`src/rtl/irq_arbiter_pkg.sv`:
```
// Shared types and constants for the interrupt arbiter.
package irq_arbiter_pkg;

    typedef enum logic [1:0] {
        ST_IDLE = 2'd0,
        ST_ACK1 = 2'd1,
        ST_GAP  = 2'd2,
        ST_ACK2 = 2'd3
    } arb_state_e;

    localparam logic [2:0] SPURIOUS_LEVEL = 3'd7;

    // Reset value of lowest_prio depends on the instance width, so it is a function.
    function automatic logic [2:0] LOWEST_PRIO_RESET(input int unsigned num_irq);
        return 3'(num_irq - 1);
    endfunction

endpackage

```
`src/rtl/irq_prio_resolver.sv`:
```
// Circular find-first: scans from lowest_i+1 upward (mod NUM_IRQ) and reports the
// first set request together with its rank (0 = highest priority).
module irq_prio_resolver #(
    parameter int NUM_IRQ = 8
) (
    input  logic [NUM_IRQ-1:0] req_i,
    input  logic [2:0]         lowest_i,
    output logic               found_o,
    output logic [2:0]         level_o,
    output logic [2:0]         rank_o
);

    logic [3:0] idx;

    always_comb begin
        found_o = 1'b0;
        level_o = '0;
        rank_o  = '0;
        idx     = '0;
        // Descending scan so the smallest rank is the last one written.
        for (int i = NUM_IRQ - 1; i >= 0; i--) begin
            idx = {1'b0, lowest_i} + 4'd1 + 4'(i);
            if (idx >= 4'(NUM_IRQ)) begin
                idx = idx - 4'(NUM_IRQ);
            end
            if (req_i[idx[2:0]]) begin
                found_o = 1'b1;
                level_o = idx[2:0];
                rank_o  = 3'(i);
            end
        end
    end

endmodule

```
`src/rtl/irq_arbiter.sv`:
```
// 8259-style interrupt arbiter: synchronizes requests, resolves circular priority and
// runs the two-pulse acknowledge. Define IRQ_ARBITER_ROTATE_EN for rotation and set_prio.
module irq_arbiter
    import irq_arbiter_pkg::*;
#(
    parameter int NUM_IRQ     = 8,
    parameter int SYNC_STAGES = 2
) (
    input  logic               clk,
    input  logic               reset_n,
    input  logic [NUM_IRQ-1:0] irq,
    input  logic               cfg_level,
    input  logic [NUM_IRQ-1:0] cfg_mask,
    input  logic               cfg_aeoi,
    input  logic               cfg_rotate_auto,
    input  logic [4:0]         cfg_vector_base,
    input  logic               init,
    input  logic               eoi_ns,
    input  logic               eoi_sp,
    input  logic               set_prio,
    input  logic [2:0]         eoi_level,
    input  logic [2:0]         prio_level,
    input  logic               inta,
    output logic               int_req,
    output logic [7:0]         vector,
    output logic               vector_valid,
    output logic [NUM_IRQ-1:0] irr,
    output logic [NUM_IRQ-1:0] isr
);

    logic [NUM_IRQ-1:0] sync_q [SYNC_STAGES];
    logic [NUM_IRQ-1:0] synced_prev_q;
    logic [NUM_IRQ-1:0] irr_q, irr_d, isr_q, isr_d;
    logic [NUM_IRQ-1:0] irr_set, irr_clr, isr_set, isr_clr;
    logic [NUM_IRQ-1:0] synced, rise, irr_eff;
    arb_state_e         state_q, state_d;
    logic               inta_q, inta_rise, inta_fall;
    logic               ack1_entry, ack2_exit;
    logic [2:0]         level_q, level_d, lowest_q, lowest_d;
    logic               spurious_q, spurious_d;
    logic               int_req_q, int_req_d, vld_q, vld_d;
    logic [7:0]         vector_q, vector_d;
    logic               irr_found, isr_found;
    logic [2:0]         irr_level, isr_level, irr_rank, isr_rank;

    irq_prio_resolver #(.NUM_IRQ(NUM_IRQ)) u_irr_res (
        .req_i    (irr_eff),
        .lowest_i (lowest_q),
        .found_o  (irr_found),
        .level_o  (irr_level),
        .rank_o   (irr_rank)
    );

    irq_prio_resolver #(.NUM_IRQ(NUM_IRQ)) u_isr_res (
        .req_i    (isr_q),
        .lowest_i (lowest_q),
        .found_o  (isr_found),
        .level_o  (isr_level),
        .rank_o   (isr_rank)
    );

    always_ff @(posedge clk) begin
        if (!reset_n) begin
            for (int s = 0; s < SYNC_STAGES; s++) sync_q[s] <= '0;
        end else begin
            sync_q[0] <= irq;
            for (int s = 1; s < SYNC_STAGES; s++) sync_q[s] <= sync_q[s-1];
        end
    end

    always_comb begin
        synced    = sync_q[SYNC_STAGES-1];
        rise      = synced & ~synced_prev_q;
        irr_eff   = irr_q & ~cfg_mask;
        inta_rise = inta & ~inta_q;
        inta_fall = ~inta & inta_q;

        state_d = state_q;
        case (state_q)
            ST_IDLE: if (inta_rise) state_d = ST_ACK1;
            ST_ACK1: if (inta_fall) state_d = ST_GAP;
            ST_GAP:  if (inta_rise) state_d = ST_ACK2;
            ST_ACK2: if (inta_fall) state_d = ST_IDLE;
            default: state_d = ST_IDLE;
        endcase
        ack1_entry = (state_q == ST_IDLE) && (state_d == ST_ACK1);
        ack2_exit  = (state_q == ST_ACK2) && (state_d == ST_IDLE);

        irr_set    = rise;
        irr_clr    = '0;
        isr_set    = '0;
        isr_clr    = '0;
        level_d    = level_q;
        spurious_d = spurious_q;
        if (ack1_entry) begin
            if (irr_found) begin
                level_d            = irr_level;
                spurious_d         = 1'b0;
                isr_set[irr_level] = 1'b1;
                irr_clr[irr_level] = 1'b1;
            end else begin
                level_d    = SPURIOUS_LEVEL;
                spurious_d = 1'b1;
            end
        end
        if (ack2_exit && cfg_aeoi && !spurious_q) isr_clr[level_q] = 1'b1;
        if (eoi_ns && isr_found) isr_clr[isr_level] = 1'b1;
        if (eoi_sp && ({1'b0, eoi_level} < 4'(NUM_IRQ))) isr_clr[eoi_level] = 1'b1;

        // Clears are applied first so a same-cycle set always wins.
        irr_d = cfg_level ? synced : ((irr_q & ~irr_clr) | irr_set);
        isr_d = (isr_q & ~isr_clr) | isr_set;

`ifdef IRQ_ARBITER_ROTATE_EN
        lowest_d = lowest_q;
        if (ack2_exit && cfg_aeoi && cfg_rotate_auto && !spurious_q) lowest_d = level_q;
        if (set_prio && ({1'b0, prio_level} < 4'(NUM_IRQ))) lowest_d = prio_level;
`else
        lowest_d = LOWEST_PRIO_RESET(NUM_IRQ);
`endif

        int_req_d = (state_q == ST_IDLE) && (state_d == ST_IDLE) && irr_found &&
                    (!isr_found || (irr_rank < isr_rank));
        vld_d     = (state_d == ST_ACK2) && inta;
        vector_d  = vld_d ? {cfg_vector_base, level_q} : 8'h00;

        if (init) begin
            state_d   = ST_IDLE;
            irr_d     = '0;
            isr_d     = '0;
            lowest_d  = LOWEST_PRIO_RESET(NUM_IRQ);
            int_req_d = 1'b0;
            vld_d     = 1'b0;
            vector_d  = 8'h00;
        end
    end

`ifndef IRQ_ARBITER_ROTATE_EN
    logic unused_rotate_inputs;
    assign unused_rotate_inputs = ^{cfg_rotate_auto, set_prio, prio_level};
`endif

    always_ff @(posedge clk) begin
        if (!reset_n) begin
            state_q       <= ST_IDLE;
            synced_prev_q <= '0;
            irr_q         <= '0;
            isr_q         <= '0;
            inta_q        <= 1'b0;
            level_q       <= '0;
            spurious_q    <= 1'b0;
            lowest_q      <= LOWEST_PRIO_RESET(NUM_IRQ);
            int_req_q     <= 1'b0;
            vld_q         <= 1'b0;
            vector_q      <= 8'h00;
        end else begin
            state_q       <= state_d;
            synced_prev_q <= synced;
            irr_q         <= irr_d;
            isr_q         <= isr_d;
            inta_q        <= inta;
            level_q       <= level_d;
            spurious_q    <= spurious_d;
            lowest_q      <= lowest_d;
            int_req_q     <= int_req_d;
            vld_q         <= vld_d;
            vector_q      <= vector_d;
        end
    end

    assign int_req      = int_req_q;
    assign vector       = vector_q;
    assign vector_valid = vld_q;
    assign irr          = irr_q;
    assign isr          = isr_q;

endmodule

```
`config.mk`:
```
export PLATFORM = ihp-sg13g2
export DESIGN_NAME = irq_arbiter
export DESIGN_NICKNAME = d
export VERILOG_FILES = /design/src/rtl/irq_arbiter_pkg.sv /design/src/rtl/irq_prio_resolver.sv /design/src/rtl/irq_arbiter.sv
export SDC_FILE = /design/constraint.sdc
export NUM_CORES = 1
export LEC_CHECK = 0
export BUFFER_PORTS_ARGS = -buffer_cell sg13g2_buf_4
export CAP_MARGIN = 20
export CORE_UTILIZATION = 55
export CTS_BUF_LIST = sg13g2_buf_2
export DETAILED_ROUTE_END_ITERATION = 10
export PLACE_DENSITY_LB_ADDON = 0.2
export RECOVER_POWER = 50
export SETUP_SLACK_MARGIN = 0.3
export SLEW_MARGIN = 20
export SYNTH_ARGS = -nofsm -noshare
export SYNTH_HDL_FRONTEND = slang
export SYNTH_SLANG_ARGS = --single-unit
```
`constraint.sdc`:
```
create_clock -name clk -period 1.3 [get_ports clk]
set_input_delay 0 -clock clk [delete_from_list [all_inputs] [get_ports clk]]
set_output_delay 0 -clock clk [all_outputs]
set_load 0.03 [all_outputs]
```
## After elaboration in Yosys (flattened, before gate mapping)

Memories as Yosys holds them, arrays and structs flattened.
Index checks and enable logic that the tools add are counted.

| word-level totals | value |
|---|---|
| flip-flop bits (word level) | 41 |
| memories kept | 1 |
| RAM bits | 16 |
| output and inout port bits | 26 |
| bits in latches | 0 |
| word-level logic and storage cells | 122 |
| ROM bits | 0 |

Memory list:

| name | words | width | read ports | clocked after Yosys merged registers in | wr ports | RTL line | RTL |
|---|---|---|---|---|---|---|---|
| sync_q | 2 | 8 | 2 | 0 | 2 | irq_arbiter.sv:31 | `logic [NUM_IRQ-1:0] sync_q [SYNC_STAGES];` |

| cells by class | value |
|---|---|
| shift-type cells | 0 |
| reduce and logical (&&, ||, !) cells | 20 |
| divide/modulo/power cells | 0 |
| multiply operators | 0 |
| bitwise operators | 20 |
| multiplexer cells | 57 |
| equal/unequal tests | 5 |
| $add $sub $neg | 0 |
| magnitude comparators | 9 |

Operator list:

| kind | number |
|---|---|
| two-way mux 8 bit | 8 |
| two-way mux 3 bit | 17 |
| bitwise AND 8 bit | 4 |
| inverter 8 bit | 4 |
| bitwise OR 8 bit | 4 |
| two-way mux 1 bit | 23 |
| < comparator 3 x 4 -> 1 bit, second input constant | 4 |
| logical AND 1 bit | 13 |
| demux 1 bit (select 3 bit) | 4 |
| greater-or-equal comparator 3 x 1 -> 1 bit, second input constant | 4 |
| two-way mux 2 bit | 4 |
| case mux 2 bit (4 select lines) | 1 |
| == test 2 bit, second input constant | 3 |
| == test 2 x 1 -> 1 bit, second input constant | 2 |
| zero test 2 bit | 2 |
| inverter 1 bit | 4 |
| < comparator 3 bit | 1 |
| OR reduction 3 bit | 1 |
| bitwise AND 1 bit | 2 |
| zero test 1 bit | 2 |
| bitwise OR 1 bit | 2 |
| OR reduction 2 bit | 1 |
| logical OR 1 bit | 1 |

## Logic depth before layout (Yosys ltp)

Gate-level depths: netlist of run 1.

| logic depth | value |
|---|---|
| depth in word-level cells | 20 |
| mapped depth | 7 |
| depth with buffers taken out | 6 |

## Hierarchy

A second synthesis of run 1 with hierarchy kept.

| unflattened totals | value |
|---|---|
| cell total of the unflattened synthesis | 574 |
| area total of the unflattened synthesis | 8583.5 um^2 |

Modules (own cells, without submodules):

| module | instances | area each (um^2) | cells an instance | sequential area each (um^2) |
|---|---|---|---|---|
| irq_arbiter | 1 | 4679.3 | 256 | 2792.4 |
| irq_prio_resolver | 2 | 1952.1 | 159 | 0.0 |

## Worst setup path before layout of run 1

OpenSTA, ideal clock, no wires.

| timing path | value |
|---|---|
| kind | flip-flop to flip-flop |
| start | register isr_q[7], in the netlist isr[7] |
| end | register int_req_q, in the netlist int_req |
| setup time | 118 ps |
| buffers on the path | 0 |
| stages on the path, launching flop included | 7 |
| setup slack | 140 ps |
| arrival | 1042 ps |
| data required time | 1182 ps |
| path through | dfrbpq_1 > nor2b_1 > o21ai_1 > a221oi_1 > a22oi_1 > o21ai_1 > and3_1 |

| between the ends | value |
|---|---|
| longest elaborated chain between the ends | 11 |
| elaborated cells on any way between the ends | 20 |
| those cells by class | order compare (1); mux (16); reduce/logical (3) |

Ends and longest elaborated chain:

| element | RTL line | RTL |
|---|---|---|
| start, declared | irq_arbiter.sv:33 | `logic [NUM_IRQ-1:0] irr_q, irr_d, isr_q, isr_d;` |
| start signal, assigned | irq_arbiter.sv:160 | `isr_q <= isr_d;` |
| two-way mux 3 bit or two-way mux 1 bit (tied branches) (8 in series) | irq_prio_resolver.sv:26 | `if (req_i[idx[2:0]]) begin` |
| < comparator 3 bit or zero test 1 bit (tied branches) | irq_arbiter.sv:123 | `(!isr_found \|\| (irr_rank < isr_rank));` |
| logical OR 1 bit * | irq_arbiter.sv:123 |  |
| logical AND 1 bit * | irq_arbiter.sv:122 | `int_req_d = (state_q == ST_IDLE) && (state_d == ST_IDLE) && irr_found &&` |
| end signal, assigned | irq_arbiter.sv:165 | `int_req_q <= int_req_d;` |
| end, declared | irq_arbiter.sv:41 | `logic int_req_q, int_req_d, vld_q, vld_d;` |

Every way passes the cells marked *; elsewhere a longest branch is shown, timed or not.
A chain may end at the register's enable or synchronous reset.

## Worst setup path after layout of run 1

| timing path | value |
|---|---|
| start | register irr_q[5], in the netlist irr[5] |
| end | register irr_q[3], in the netlist irr[3] |

| between the ends | value |
|---|---|
| longest elaborated chain between the ends | 17 |
| elaborated cells on any way between the ends | 24 |
| those cells by class | order compare (2); mux (17); bitwise (4); reduce/logical (1) |

Ends and longest elaborated chain:

| element | RTL line | RTL |
|---|---|---|
| start, declared | irq_arbiter.sv:33 |  |
| start signal, assigned | irq_arbiter.sv:159 | `irr_q <= irr_d;` |
| bitwise AND 8 bit * | irq_arbiter.sv:74 | `irr_eff = irr_q & ~cfg_mask;` |
| two-way mux 3 bit (6 in series) | irq_prio_resolver.sv:26 |  |
| < comparator 3 x 4 -> 1 bit (not written as such) or greater-or-equal comparator 3 x 1 -> 1 bit (tied branches) | irq_arbiter.sv:100 | `irr_clr[irr_level] = 1'b1;` |
| logical AND 1 bit (not written as such) | irq_arbiter.sv:100 |  |
| two-way mux 1 bit (not written as such) | irq_arbiter.sv:100 |  |
| demux 1 bit (select 3 bit) | irq_arbiter.sv:100 |  |
| two-way mux 8 bit * | irq_arbiter.sv:96 | `if (irr_found) begin` |
| two-way mux 8 bit * | irq_arbiter.sv:95 | `if (ack1_entry) begin` |
| inverter 8 bit * | irq_arbiter.sv:111 | `irr_d = cfg_level ? synced : ((irr_q & ~irr_clr) \| irr_set);` |
| bitwise AND 8 bit * | irq_arbiter.sv:111 |  |
| bitwise OR 8 bit * | irq_arbiter.sv:111 |  |
| two-way mux 8 bit * | irq_arbiter.sv:111 |  |

Marks and branches as above.

==> results of run 1 <==
## cells by family after synthesis
group                     count (synthesis)  synth area share (%)
AOI/OAI and AO/OA                        48                  10.1
and+or+nand+nor                         146                  28.2
buffers and inverters                    17                  2.26
DFF                                      57                  59.0
other                                     1                 0.153
xor gates and xnor gates                  1                 0.307
## cell type report
class	count	share of cell area [%]
repair buffers	122	20.2
multi-input cells	195	28.0
clock inverters	7	0.557
clock buffers	25	3.32
inverters	10	0.796
flip-flops and latches	57	41.0
tie cells	57	6.05
## state kept, by name, summed over array words and instances, names as in the netlist
| signal | flops |
|---|---|
| level_q | 3 |
| synced_prev_q | 8 |
| isr | 8 |
| inta_q | 1 |
| state_q | 2 |
| spurious_q | 1 |
| vector_valid | 1 |
| int_req | 1 |
| irr | 8 |
| sync_q | 16 |
| vector | 8 |
## path summary, 6_finish.rpt
kind | end | slack [ns] | cells after the start
min reg2reg | sync_q[0][12]$_SDFF_PN0_ | 0.27 | 1
max | irr[3]$_SDFF_PP0_ | 0.13 | 8
min | isr[6]$_SDFF_PP0_ | 0.04 | 4
max reg2reg | irr[3]$_SDFF_PP0_ | 0.13 | 8
## critical path, cell delays in order (launching register included)
cell	delay, ns
dfrbpq_1	0.24
nand2b_1	0.13
o21ai_1	0.08
a22oi_1	0.14
buf_1	0.10
buf_2	0.08
nand2b_2	0.13
a22oi_1	0.10
nor2_1	0.05
## what timing repair did
action / CTS / global route
hold endpoints to repair: 33 / 0
resized for setup: 12 / 17
hold buffers: 21 / 0
endpoints found under the setup margin: 15 / 25
setup buffers: 23 / 9
pin swaps: 12 / 18
## metrics by stage
stage	area [um^2]	utilization, %
2_1_floorplan	5170	-
3_3_place_gp	6030	72.1
3_5_place_dp	6030	72.1
4_1_cts	6860	82.1
5_1_grt	6840	81.8
6_report	6840	81.8
## layer usage
layer	vias up	track usage, %	share of wire, %
Metal4	2	0.733	6.1
Metal5	-	0	0.14
Metal1	1300	-	-
Metal2	1047	25.5	58
Metal3	112	11.3	36
## layout by cell type (no fill, tap or decap), drive strengths merged, types with 2 or more instances in the layout
cell type and n:
a21oi 18, nor2b 22, or4 2, tiehi 57, nor2 22, dfrbpq 57
nor4 3, nand3b 7, a221oi 4, nor3 5, nand2 13, nand2b 20
o21ai 16, dlygate4sd3 21, nand3 6, buf 125, nand4 7, and2 35
inv 17, a22oi 9, or2 3
## power by group through the flow
stage	Combinational, uW	Clock [uW]	Sequential [uW]
finish	261	825	2430
global route	284	929	2430
CTS	246	837	2430
detailed placement	194	0	2470
global placement	188	0	2470
floorplan	102	0	2470
==> flow_metrics.env, run 1 <==
export IMPL_crit_start="irr[5]$_SDFF_PP0_"
export IMPL_setup_violations=0
export IMPL_power_internal_uw=2940
export IMPL_drv_fanout=1
export IMPL_grt_pass1_wl_mm=15.7
export IMPL_hp_start="eoi_sp"
export IMPL_routed_via_density=5.20
export IMPL_num_vias=2461
export IMPL_grt_max_degree=17
export IMPL_io_buffers=57
export IMPL_cp_max_fo=4
export IMPL_power_leakage_uw=0.145
export IMPL_synth_top_area_cell="dfrbpq_1"
export IMPL_core_um2=8360
export IMPL_grt_setup_unrepaired="true"
export IMPL_clkLatencyLatePin_ns=0.32
export IMPL_wl_mm=10.2
export IMPL_drt_iter0_markers=153
export IMPL_synth_common_cells="dfrbpq_1, and2_1, nor2b_1, nor2_1, nand2b_1"
export IMPL_critPathLaunchType="register"
export IMPL_ant_nets=0
export IMPL_ys_seq_area_share_pct=59.0
export IMPL_cap_violations=0
export IMPL_fin_nets=497
export IMPL_drive_gt1_share_pct=20.9
export IMPL_cts_made_buffers=17
export IMPL_drc_errors=0
export IMPL_finalPower_uw=3520
export IMPL_ios=63
export IMPL_antenna_cells=0
export IMPL_hold_ws_ns=0.0361
export IMPL_instances_no_fill=473
export IMPL_p_per_area_nw_per_um2=515
export IMPL_p_clk_share_pct=23.5
export IMPL_gr_usage_all_layers_pct=8.92
export IMPL_initial_utilization_pct=56.6
export IMPL_fp_dieH_um=128
export IMPL_ir_drop_v=0.00872
export IMPL_ys_ff_latch=57
export IMPL_first_pass_iters=4
export IMPL_die_area_um2=16300
export IMPL_overflow=0
export IMPL_cp_arrival_ns=1.37
export IMPL_fin_skew_ns=0.0183
export IMPL_finalCritPeriodShare_pct=90.3
export IMPL_min_period_ns=1.17
export IMPL_rr_startpoint="irr[5]$_SDFF_PP0_"
export IMPL_p_switching_uw=579
export IMPL_slew_viol_final=0
export IMPL_dp_hpwl_mm=7.05
export IMPL_chipWidth_um=128
export IMPL_syn_area_per_cell_um2=17.5
export IMPL_endpoint_kind="register"
export IMPL_grt_antenna_before_repair=0
export IMPL_dp_cells=388
export IMPL_seq_area_um2=2800
export IMPL_h_tree_depth=4
export IMPL_fillers=323
export IMPL_min_path_type="input pin to register"
export IMPL_clock_fmax_ghz=0.852
export IMPL_gp_congestion=0.490
export IMPL_hold_violations=0
export IMPL_switching_share_pct=16.5
export IMPL_first_global_vias=2444
export IMPL_worst_pin_slew_ns=0.304
export IMPL_cts_max_path_buffers=2
export IMPL_p_comb_share_pct=7.4
export IMPL_metal4_length_um=619
export IMPL_dp_slack_ns=0.0754
export IMPL_slew_limit_headroom_pct=87.9
export IMPL_netlist_area_um2=4740
export IMPL_syn_inst=270
export IMPL_status="finished, violations left"
export IMPL_area_growth_pct=44.4
export IMPL_synth_top_area_share_pct=59.0
export IMPL_multi_input_area_um2=1920
export IMPL_synth_ff_type="dfrbpq_1"
export IMPL_cts_root_buf="buf_2"
export IMPL_wl_metal2_mm=5.86
export IMPL_numClockSinks=57
export IMPL_cts_tree="built"
export IMPL_violations="max-fanout violations"
export IMPL_netlist_top_cells_area="dfrbpq_1, and2_1, nor2b_1"
export IMPL_synth_distinct_cells=29
export IMPL_critPathRequiredTime_ns=1.49
export IMPL_synth_most_common_cell="dfrbpq_1"
export IMPL_rows=24
export IMPL_setup_tns_final_ns=0
export IMPL_n_tap_cell=0
export IMPL_worst_setup_path_type="register to register"
export IMPL_yosysWarnings=1
export IMPL_worst_slack_ns=0.126
export IMPL_p_seq_share_pct=69.1
export IMPL_post_drt_wl_per_cell_um=21.5
export IMPL_dr_wl_metal3_mm=3.66
export IMPL_clkTransAtPathRegs_ns=0.07
Power figures use the tool's default switching activity.
==> run 2, diff against run 1 <==
--- a/config.mk
+++ b/config.mk
@@ -12,7 +12,6 @@
 export DETAILED_ROUTE_END_ITERATION = 10
 export PLACE_DENSITY_LB_ADDON = 0.2
 export RECOVER_POWER = 50
-export SETUP_SLACK_MARGIN = 0.3
 export SLEW_MARGIN = 20
 export SYNTH_ARGS = -nofsm -noshare
 export SYNTH_HDL_FRONTEND = slang
==> constraint.sdc (replaced) <==
create_clock -name clk -period 1.2 [get_ports clk]
set_input_delay 0 -clock clk [delete_from_list [all_inputs] [get_ports clk]]
set_output_delay 0 -clock clk [all_outputs]
set_load 0.03 [all_outputs]
==> flow_metrics.env, run 2 (same netlist as run 1, synthesis figures left out) <==
export IMPL_cp_arrival_ns=1.37
export IMPL_cp_max_fo=5
export IMPL_dp_cells=400
export IMPL_initial_utilization_pct=56.6
export IMPL_instances_no_fill=455
export IMPL_rows=24
export IMPL_p_seq_share_pct=72.5
export IMPL_switching_share_pct=15.9
export IMPL_slew_viol_final=0
export IMPL_critPathRequiredTime_ns=1.39
export IMPL_grt_setup_unrepaired="true"
export IMPL_cts_root_buf="buf_2"
export IMPL_p_per_area_nw_per_um2=539
export IMPL_slew_limit_headroom_pct=88.9
export IMPL_antenna_cells=0
export IMPL_dp_hpwl_mm=7.34
export IMPL_critPathLaunchType="register"
export IMPL_chipWidth_um=128
export IMPL_post_drt_wl_per_cell_um=21.4
export IMPL_n_tap_cell=0
export IMPL_wl_metal2_mm=5.61
export IMPL_regMostFlops="sync_q"
export IMPL_layout_commonest_cell="tiehi"
export IMPL_clkLatencyLatePin_ns=0.30
export IMPL_cts_max_path_buffers=2
export IMPL_hold_violations=0
export IMPL_clock_fmax_ghz=0.852
export IMPL_core_um2=8360
export IMPL_io_buffers=57
export IMPL_power_internal_uw=3060
export IMPL_grt_pass1_wl_mm=14.9
export IMPL_dp_slack_ns=0.0348
export IMPL_num_vias=2398
export IMPL_endpoint_kind="register"
export IMPL_min_period_ns=1.17
export IMPL_violations="max-fanout violations"
export IMPL_cts_made_buffers=17
export IMPL_h_tree_depth=4
export IMPL_dr_wl_metal3_mm=3.38
export IMPL_drc_errors=0
export IMPL_largest_reg_flops=16
export IMPL_mostFrequentLayoutCells="tiehi, buf_4, dfrbpq_1, and2_1, buf_1"
export IMPL_top_layer_used="Metal5"
export IMPL_p_clk_share_pct=20.0
export IMPL_setup_tns_final_ns=0
export IMPL_ir_drop_v=0.00457
export IMPL_clkTransAtPathRegs_ns=0.05
export IMPL_worst_setup_path_type="register to register"
export IMPL_die_area_um2=16300
export IMPL_drv_fanout=1
export IMPL_worst_pin_slew_ns=0.278
export IMPL_hold_ws_ns=0.0552
export IMPL_numClockSinks=57
export IMPL_grt_antenna_before_repair=0
export IMPL_fin_skew_ns=0.00765
export IMPL_gr_usage_all_layers_pct=8.45
export IMPL_first_pass_iters=4
export IMPL_crit_start="irr[7]$_SDFF_PP0_"
export IMPL_drive_gt1_share_pct=20.2
export IMPL_p_switching_uw=577
export IMPL_fp_dieH_um=128
export IMPL_p_comb_share_pct=7.5
export IMPL_finalCritPeriodShare_pct=97.8
export IMPL_ff2ff_setup_slack_ns=0.03
export IMPL_wl_mm=9.74
export IMPL_power_leakage_uw=0.149
export IMPL_area_growth_pct=42.3
export IMPL_gp_congestion=0.490
export IMPL_hp_start="cfg_mask[0]"
export IMPL_overflow=0
export IMPL_ant_nets=0
export IMPL_metal4_length_um=711
export IMPL_routed_via_density=5.27
export IMPL_min_path_type="input pin to register"
export IMPL_setup_violations=0
export IMPL_reg2reg_depth=7
export IMPL_drt_iter0_markers=252
export IMPL_ios=63
export IMPL_rr_startpoint="irr[7]$_SDFF_PP0_"
export IMPL_finalPower_uw=3630
export IMPL_grt_max_degree=17
export IMPL_cts_tree="built"
export IMPL_whs_path_depth=5
export IMPL_fin_nets=487
export IMPL_worst_slack_ns=0.0261
export IMPL_first_global_vias=2396
export IMPL_status="finished, violations left"
export IMPL_cap_violations=0
## run 2: cell types whose count changed in the layout (fill, tap and decap cells not counted), sizes merged
| cell | delta |
|---|---|
| dlygate4sd2 | -1 |
| buf | -17 |
## run 2: critical path: stages, from the launching register on
cell,delay (ns)
dfrbpq_1,0.20
nand2b_1,0.10
o21ai_1,0.14
a22oi_1,0.18
buf_1,0.11
nand3b_1,0.17
a22oi_1,0.11
nor2_1,0.04
## run 2: repair_timing
action	4_1_cts	5_1_grt
endpoints found under the hold margin	26	6
setup endpoints to repair	0	11
resized for setup	0	13
setup buffers	0	10
hold buffers	19	2
## run 2: final timing paths
check,end
worst min-delay path,isr[0]$_SDFF_PP0_
worst max register to register,irr[7]$_SDFF_PP0_
worst max-delay path,irr[7]$_SDFF_PP0_
worst min register to register,sync_q[0][12]$_SDFF_PN0_
## run 2: power groups by stage
| stage | Sequential [uW] | Combinational, uW | Clock (uW) |
|---|---|---|---|
| after floorplan | 2670 | 110 | 0 |
| after global placement | 2670 | 208 | 0 |
| after detailed placement | 2670 | 213 | 0 |
| after CTS | 2630 | 254 | 740 |
| after global routing | 2630 | 297 | 839 |
| final | 2640 | 272 | 725 |
## run 2: area by class of cell
cell class / count / area (um^2)
Timing Repair Buffer: 112 / 1410
Tie cell: 57 / 414
Sequential cell: 57 / 2800
Fill cell: 335 / 1620
Multi-Input combinational cell: 195 / 1870
Clock buffer: 17 / 154
Inverter: 10 / 54.4
Clock inverter: 7 / 38.1
## run 2: per-stage QoR
step           area [um^2]  util, %
5_1_grt               6740     80.6
3_5_place_dp          6090     72.9
3_3_place_gp          6090     72.9
2_1_floorplan         5140        -
4_1_cts               6600     78.9
6_report              6740     80.6
## run 2: metal layers
layer   up-vias  global-route usage (%)
Metal1     1268                       -
Metal2     1006                    23.9
Metal3      118                    11.4
Metal4        6                   0.117
Metal5        -                       0
==> run 3, diff against run 2 <==
--- a/config.mk
+++ b/config.mk
@@ -8,7 +8,7 @@
 export BUFFER_PORTS_ARGS = -buffer_cell sg13g2_buf_4
 export CAP_MARGIN = 20
 export CORE_UTILIZATION = 55
-export CTS_BUF_LIST = sg13g2_buf_2
+export CTS_BUF_LIST = sg13g2_buf_4 sg13g2_buf_8
 export DETAILED_ROUTE_END_ITERATION = 10
 export PLACE_DENSITY_LB_ADDON = 0.2
 export RECOVER_POWER = 50
==> flow_metrics.env, run 3 (same netlist as run 1, synthesis figures left out) <==
export IMPL_status="finished, violations left"
export IMPL_violations="negative hold slack, max-fanout violations"
export IMPL_critPathTopFamily="compound AO/OA/AOI/OAI gates"
export IMPL_setup_violations=0
export IMPL_cts_root_buf="buf_4"
export IMPL_ant_nets=0
export IMPL_num_vias=2451
export IMPL_overflow=0
export IMPL_clkLatencyLatePin_ns=0.33
export IMPL_gp_congestion=0.490
export IMPL_antenna_cells=0
export IMPL_rows=24
export IMPL_hp_start="init"
export IMPL_whs_path_depth=3
export IMPL_fin_util_pct=82.3
export IMPL_dr_wl_metal3_mm=3.55
export IMPL_first_pass_iters=4
export IMPL_min_period_ns=1.17
export IMPL_first_global_vias=2411
export IMPL_initial_utilization_pct=56.6
export IMPL_power_leakage_uw=0.149
export IMPL_grt_pass1_wl_mm=15.4
export IMPL_drv_fanout=1
export IMPL_routed_via_density=5.39
export IMPL_cts_max_path_buffers=2
export IMPL_ff2ff_setup_slack_ns=0.03
export IMPL_fp_dieH_um=128
export IMPL_wl_metal2_mm=5.76
export IMPL_drive_gt1_share_pct=18.0
export IMPL_setup_tns_final_ns=0
export IMPL_finalPower_uw=4500
export IMPL_cp_arrival_ns=1.38
export IMPL_ir_drop_v=0.00781
export IMPL_slowest_stage="a221oi_1"
export IMPL_min_path_type="input pin to register"
export IMPL_cp_max_fo=3
export IMPL_finalCritPeriodShare_pct=97.8
export IMPL_area_growth_pct=45.3
export IMPL_slew_limit_headroom_pct=88.4
export IMPL_mostFrequentLayoutCells="tiehi, dfrbpq_1, buf_4, buf_1, and2_1"
export IMPL_cp_num_buf_inv=1
export IMPL_n_tap_cell=0
export IMPL_ios=63
export IMPL_cts_tree="built"
export IMPL_worstReg2RegEnd="isr[6]$_SDFF_PP0_"
export IMPL_path_cells="nor2b_2 > o21ai_1 > a221oi_1 > buf_2 > nand2b_1 > nand4_1 > a21oi_2"
export IMPL_grt_antenna_before_repair=0
export IMPL_critPathLaunchType="register"
export IMPL_p_per_area_nw_per_um2=655
export IMPL_worst_pin_slew_ns=0.292
export IMPL_numClockSinks=57
export IMPL_place_area_um2=6090
export IMPL_cap_violations=0
export IMPL_h_tree_depth=4
export IMPL_grt_max_degree=17
export IMPL_critPathRequiredTime_ns=1.40
export IMPL_endpoint_kind="register"
export IMPL_regMostFlops="sync_q"
export IMPL_post_drt_wl_per_cell_um=22.3
export IMPL_layout_commonest_cell="tiehi"
export IMPL_clkTransAtPathRegs_ns=0.03
export IMPL_hold_ws_ns=-0.00938
export IMPL_fin_nets=487
export IMPL_die_area_um2=16300
export IMPL_grt_setup_unrepaired="true"
export IMPL_fillers=305
export IMPL_worst_setup_path_type="register to register"
export IMPL_core_um2=8360
export IMPL_critPathMaxStageDelay_ns=0.22
export IMPL_dp_hpwl_mm=7.34
export IMPL_metal4_length_um=815
export IMPL_hold_violations=4
export IMPL_slew_viol_final=0
export IMPL_clock_fmax_ghz=0.852
export IMPL_drc_errors=0
export IMPL_gr_usage_all_layers_pct=8.82
export IMPL_rr_startpoint="isr[7]$_SDFF_PP0_"
export IMPL_io_buffers=57
export IMPL_cts_made_buffers=17
export IMPL_reg2reg_depth=7
export IMPL_wl_mm=10.1
export IMPL_hold_path_end="isr[2]$_SDFF_PP0_"
export IMPL_fin_skew_ns=0.00407
export IMPL_fin_area_um2=6880
export IMPL_largest_reg_flops=16
export IMPL_drt_iter0_markers=247
export IMPL_chipWidth_um=128
run 3: layout make-up:
type | count | area, um^2 | area share (%)
timing repair buffer | 112 | 1320 | 19.2
clock inverter | 7 | 38.1 | 0.554
inverter | 10 | 54.4 | 0.791
tie | 57 | 414 | 6.01
clock buffer | 17 | 392 | 5.70
sequential | 57 | 2790 | 40.6
multi-input combinational | 195 | 1870 | 27.1
run 3: timing repair:
action | CTS | global route
endpoints found under the setup margin | 0 | 10
resized for setup | 0 | 14
hold buffers | 19 | 0
setup buffers | 0 | 12
endpoints found under the hold margin | 27 | 0
run 3: metal layers:
layer,global-route usage (%),vias up,share of wire (%)
Metal5,0,-,0.14
Metal4,0.352,2,8.0
Metal3,11.5,141,35
Metal2,25.2,1035,57
Metal1,-,1273,-
run 3: worst max path at each step:
stage,start,end,slack [ns],cells after the start
6_report,isr[7]$_SDFF_PP0_,isr[6]$_SDFF_PP0_,0.03,7
3_3_place_gp,irr[2]$_SDFF_PP0_,irr[6]$_SDFF_PP0_,0.1,7
5_1_grt,isr[7]$_SDFF_PP0_,isr[6]$_SDFF_PP0_,-0.04,7
2_1_floorplan,isr[7]$_SDFF_PP0_,int_req$_SDFF_PP0_,0.04,6
3_5_place_dp,isr[7]$_SDFF_PP0_,int_req$_SDFF_PP0_,0.03,6
4_1_cts,isr[7]$_SDFF_PP0_,int_req$_SDFF_PP0_,0.02,6
run 3: per-stage QoR:
stage	cells	setup WS, ns	hold WS (ns)
3_5_place_dp	400	0.0348	0.152
4_1_cts	443	0.0221	0.000395
3_3_place_gp	400	0.0959	0.151
6_report	455	0.0263	-0.00938
5_1_grt	455	-0.0421	-0.00366
2_1_floorplan	326	0.0397	0.0865
run 3: power by group:
| group | total [uW] | internal [uW] | switching (uW) |
|---|---|---|---|
| Combinational | 270 | 145 | 125 |
| Sequential | 2650 | 2630 | 22.4 |
| Clock | 1580 | 1020 | 565 |
| Total | 4500 | 3790 | 712 |
run 3: worst min-delay path: cells and delay by family:
family | cells | cell delay (ns)
compound gates | 1 | 0.06
buf+inv | 1 | 0.06
simple gates | 1 | 0.16
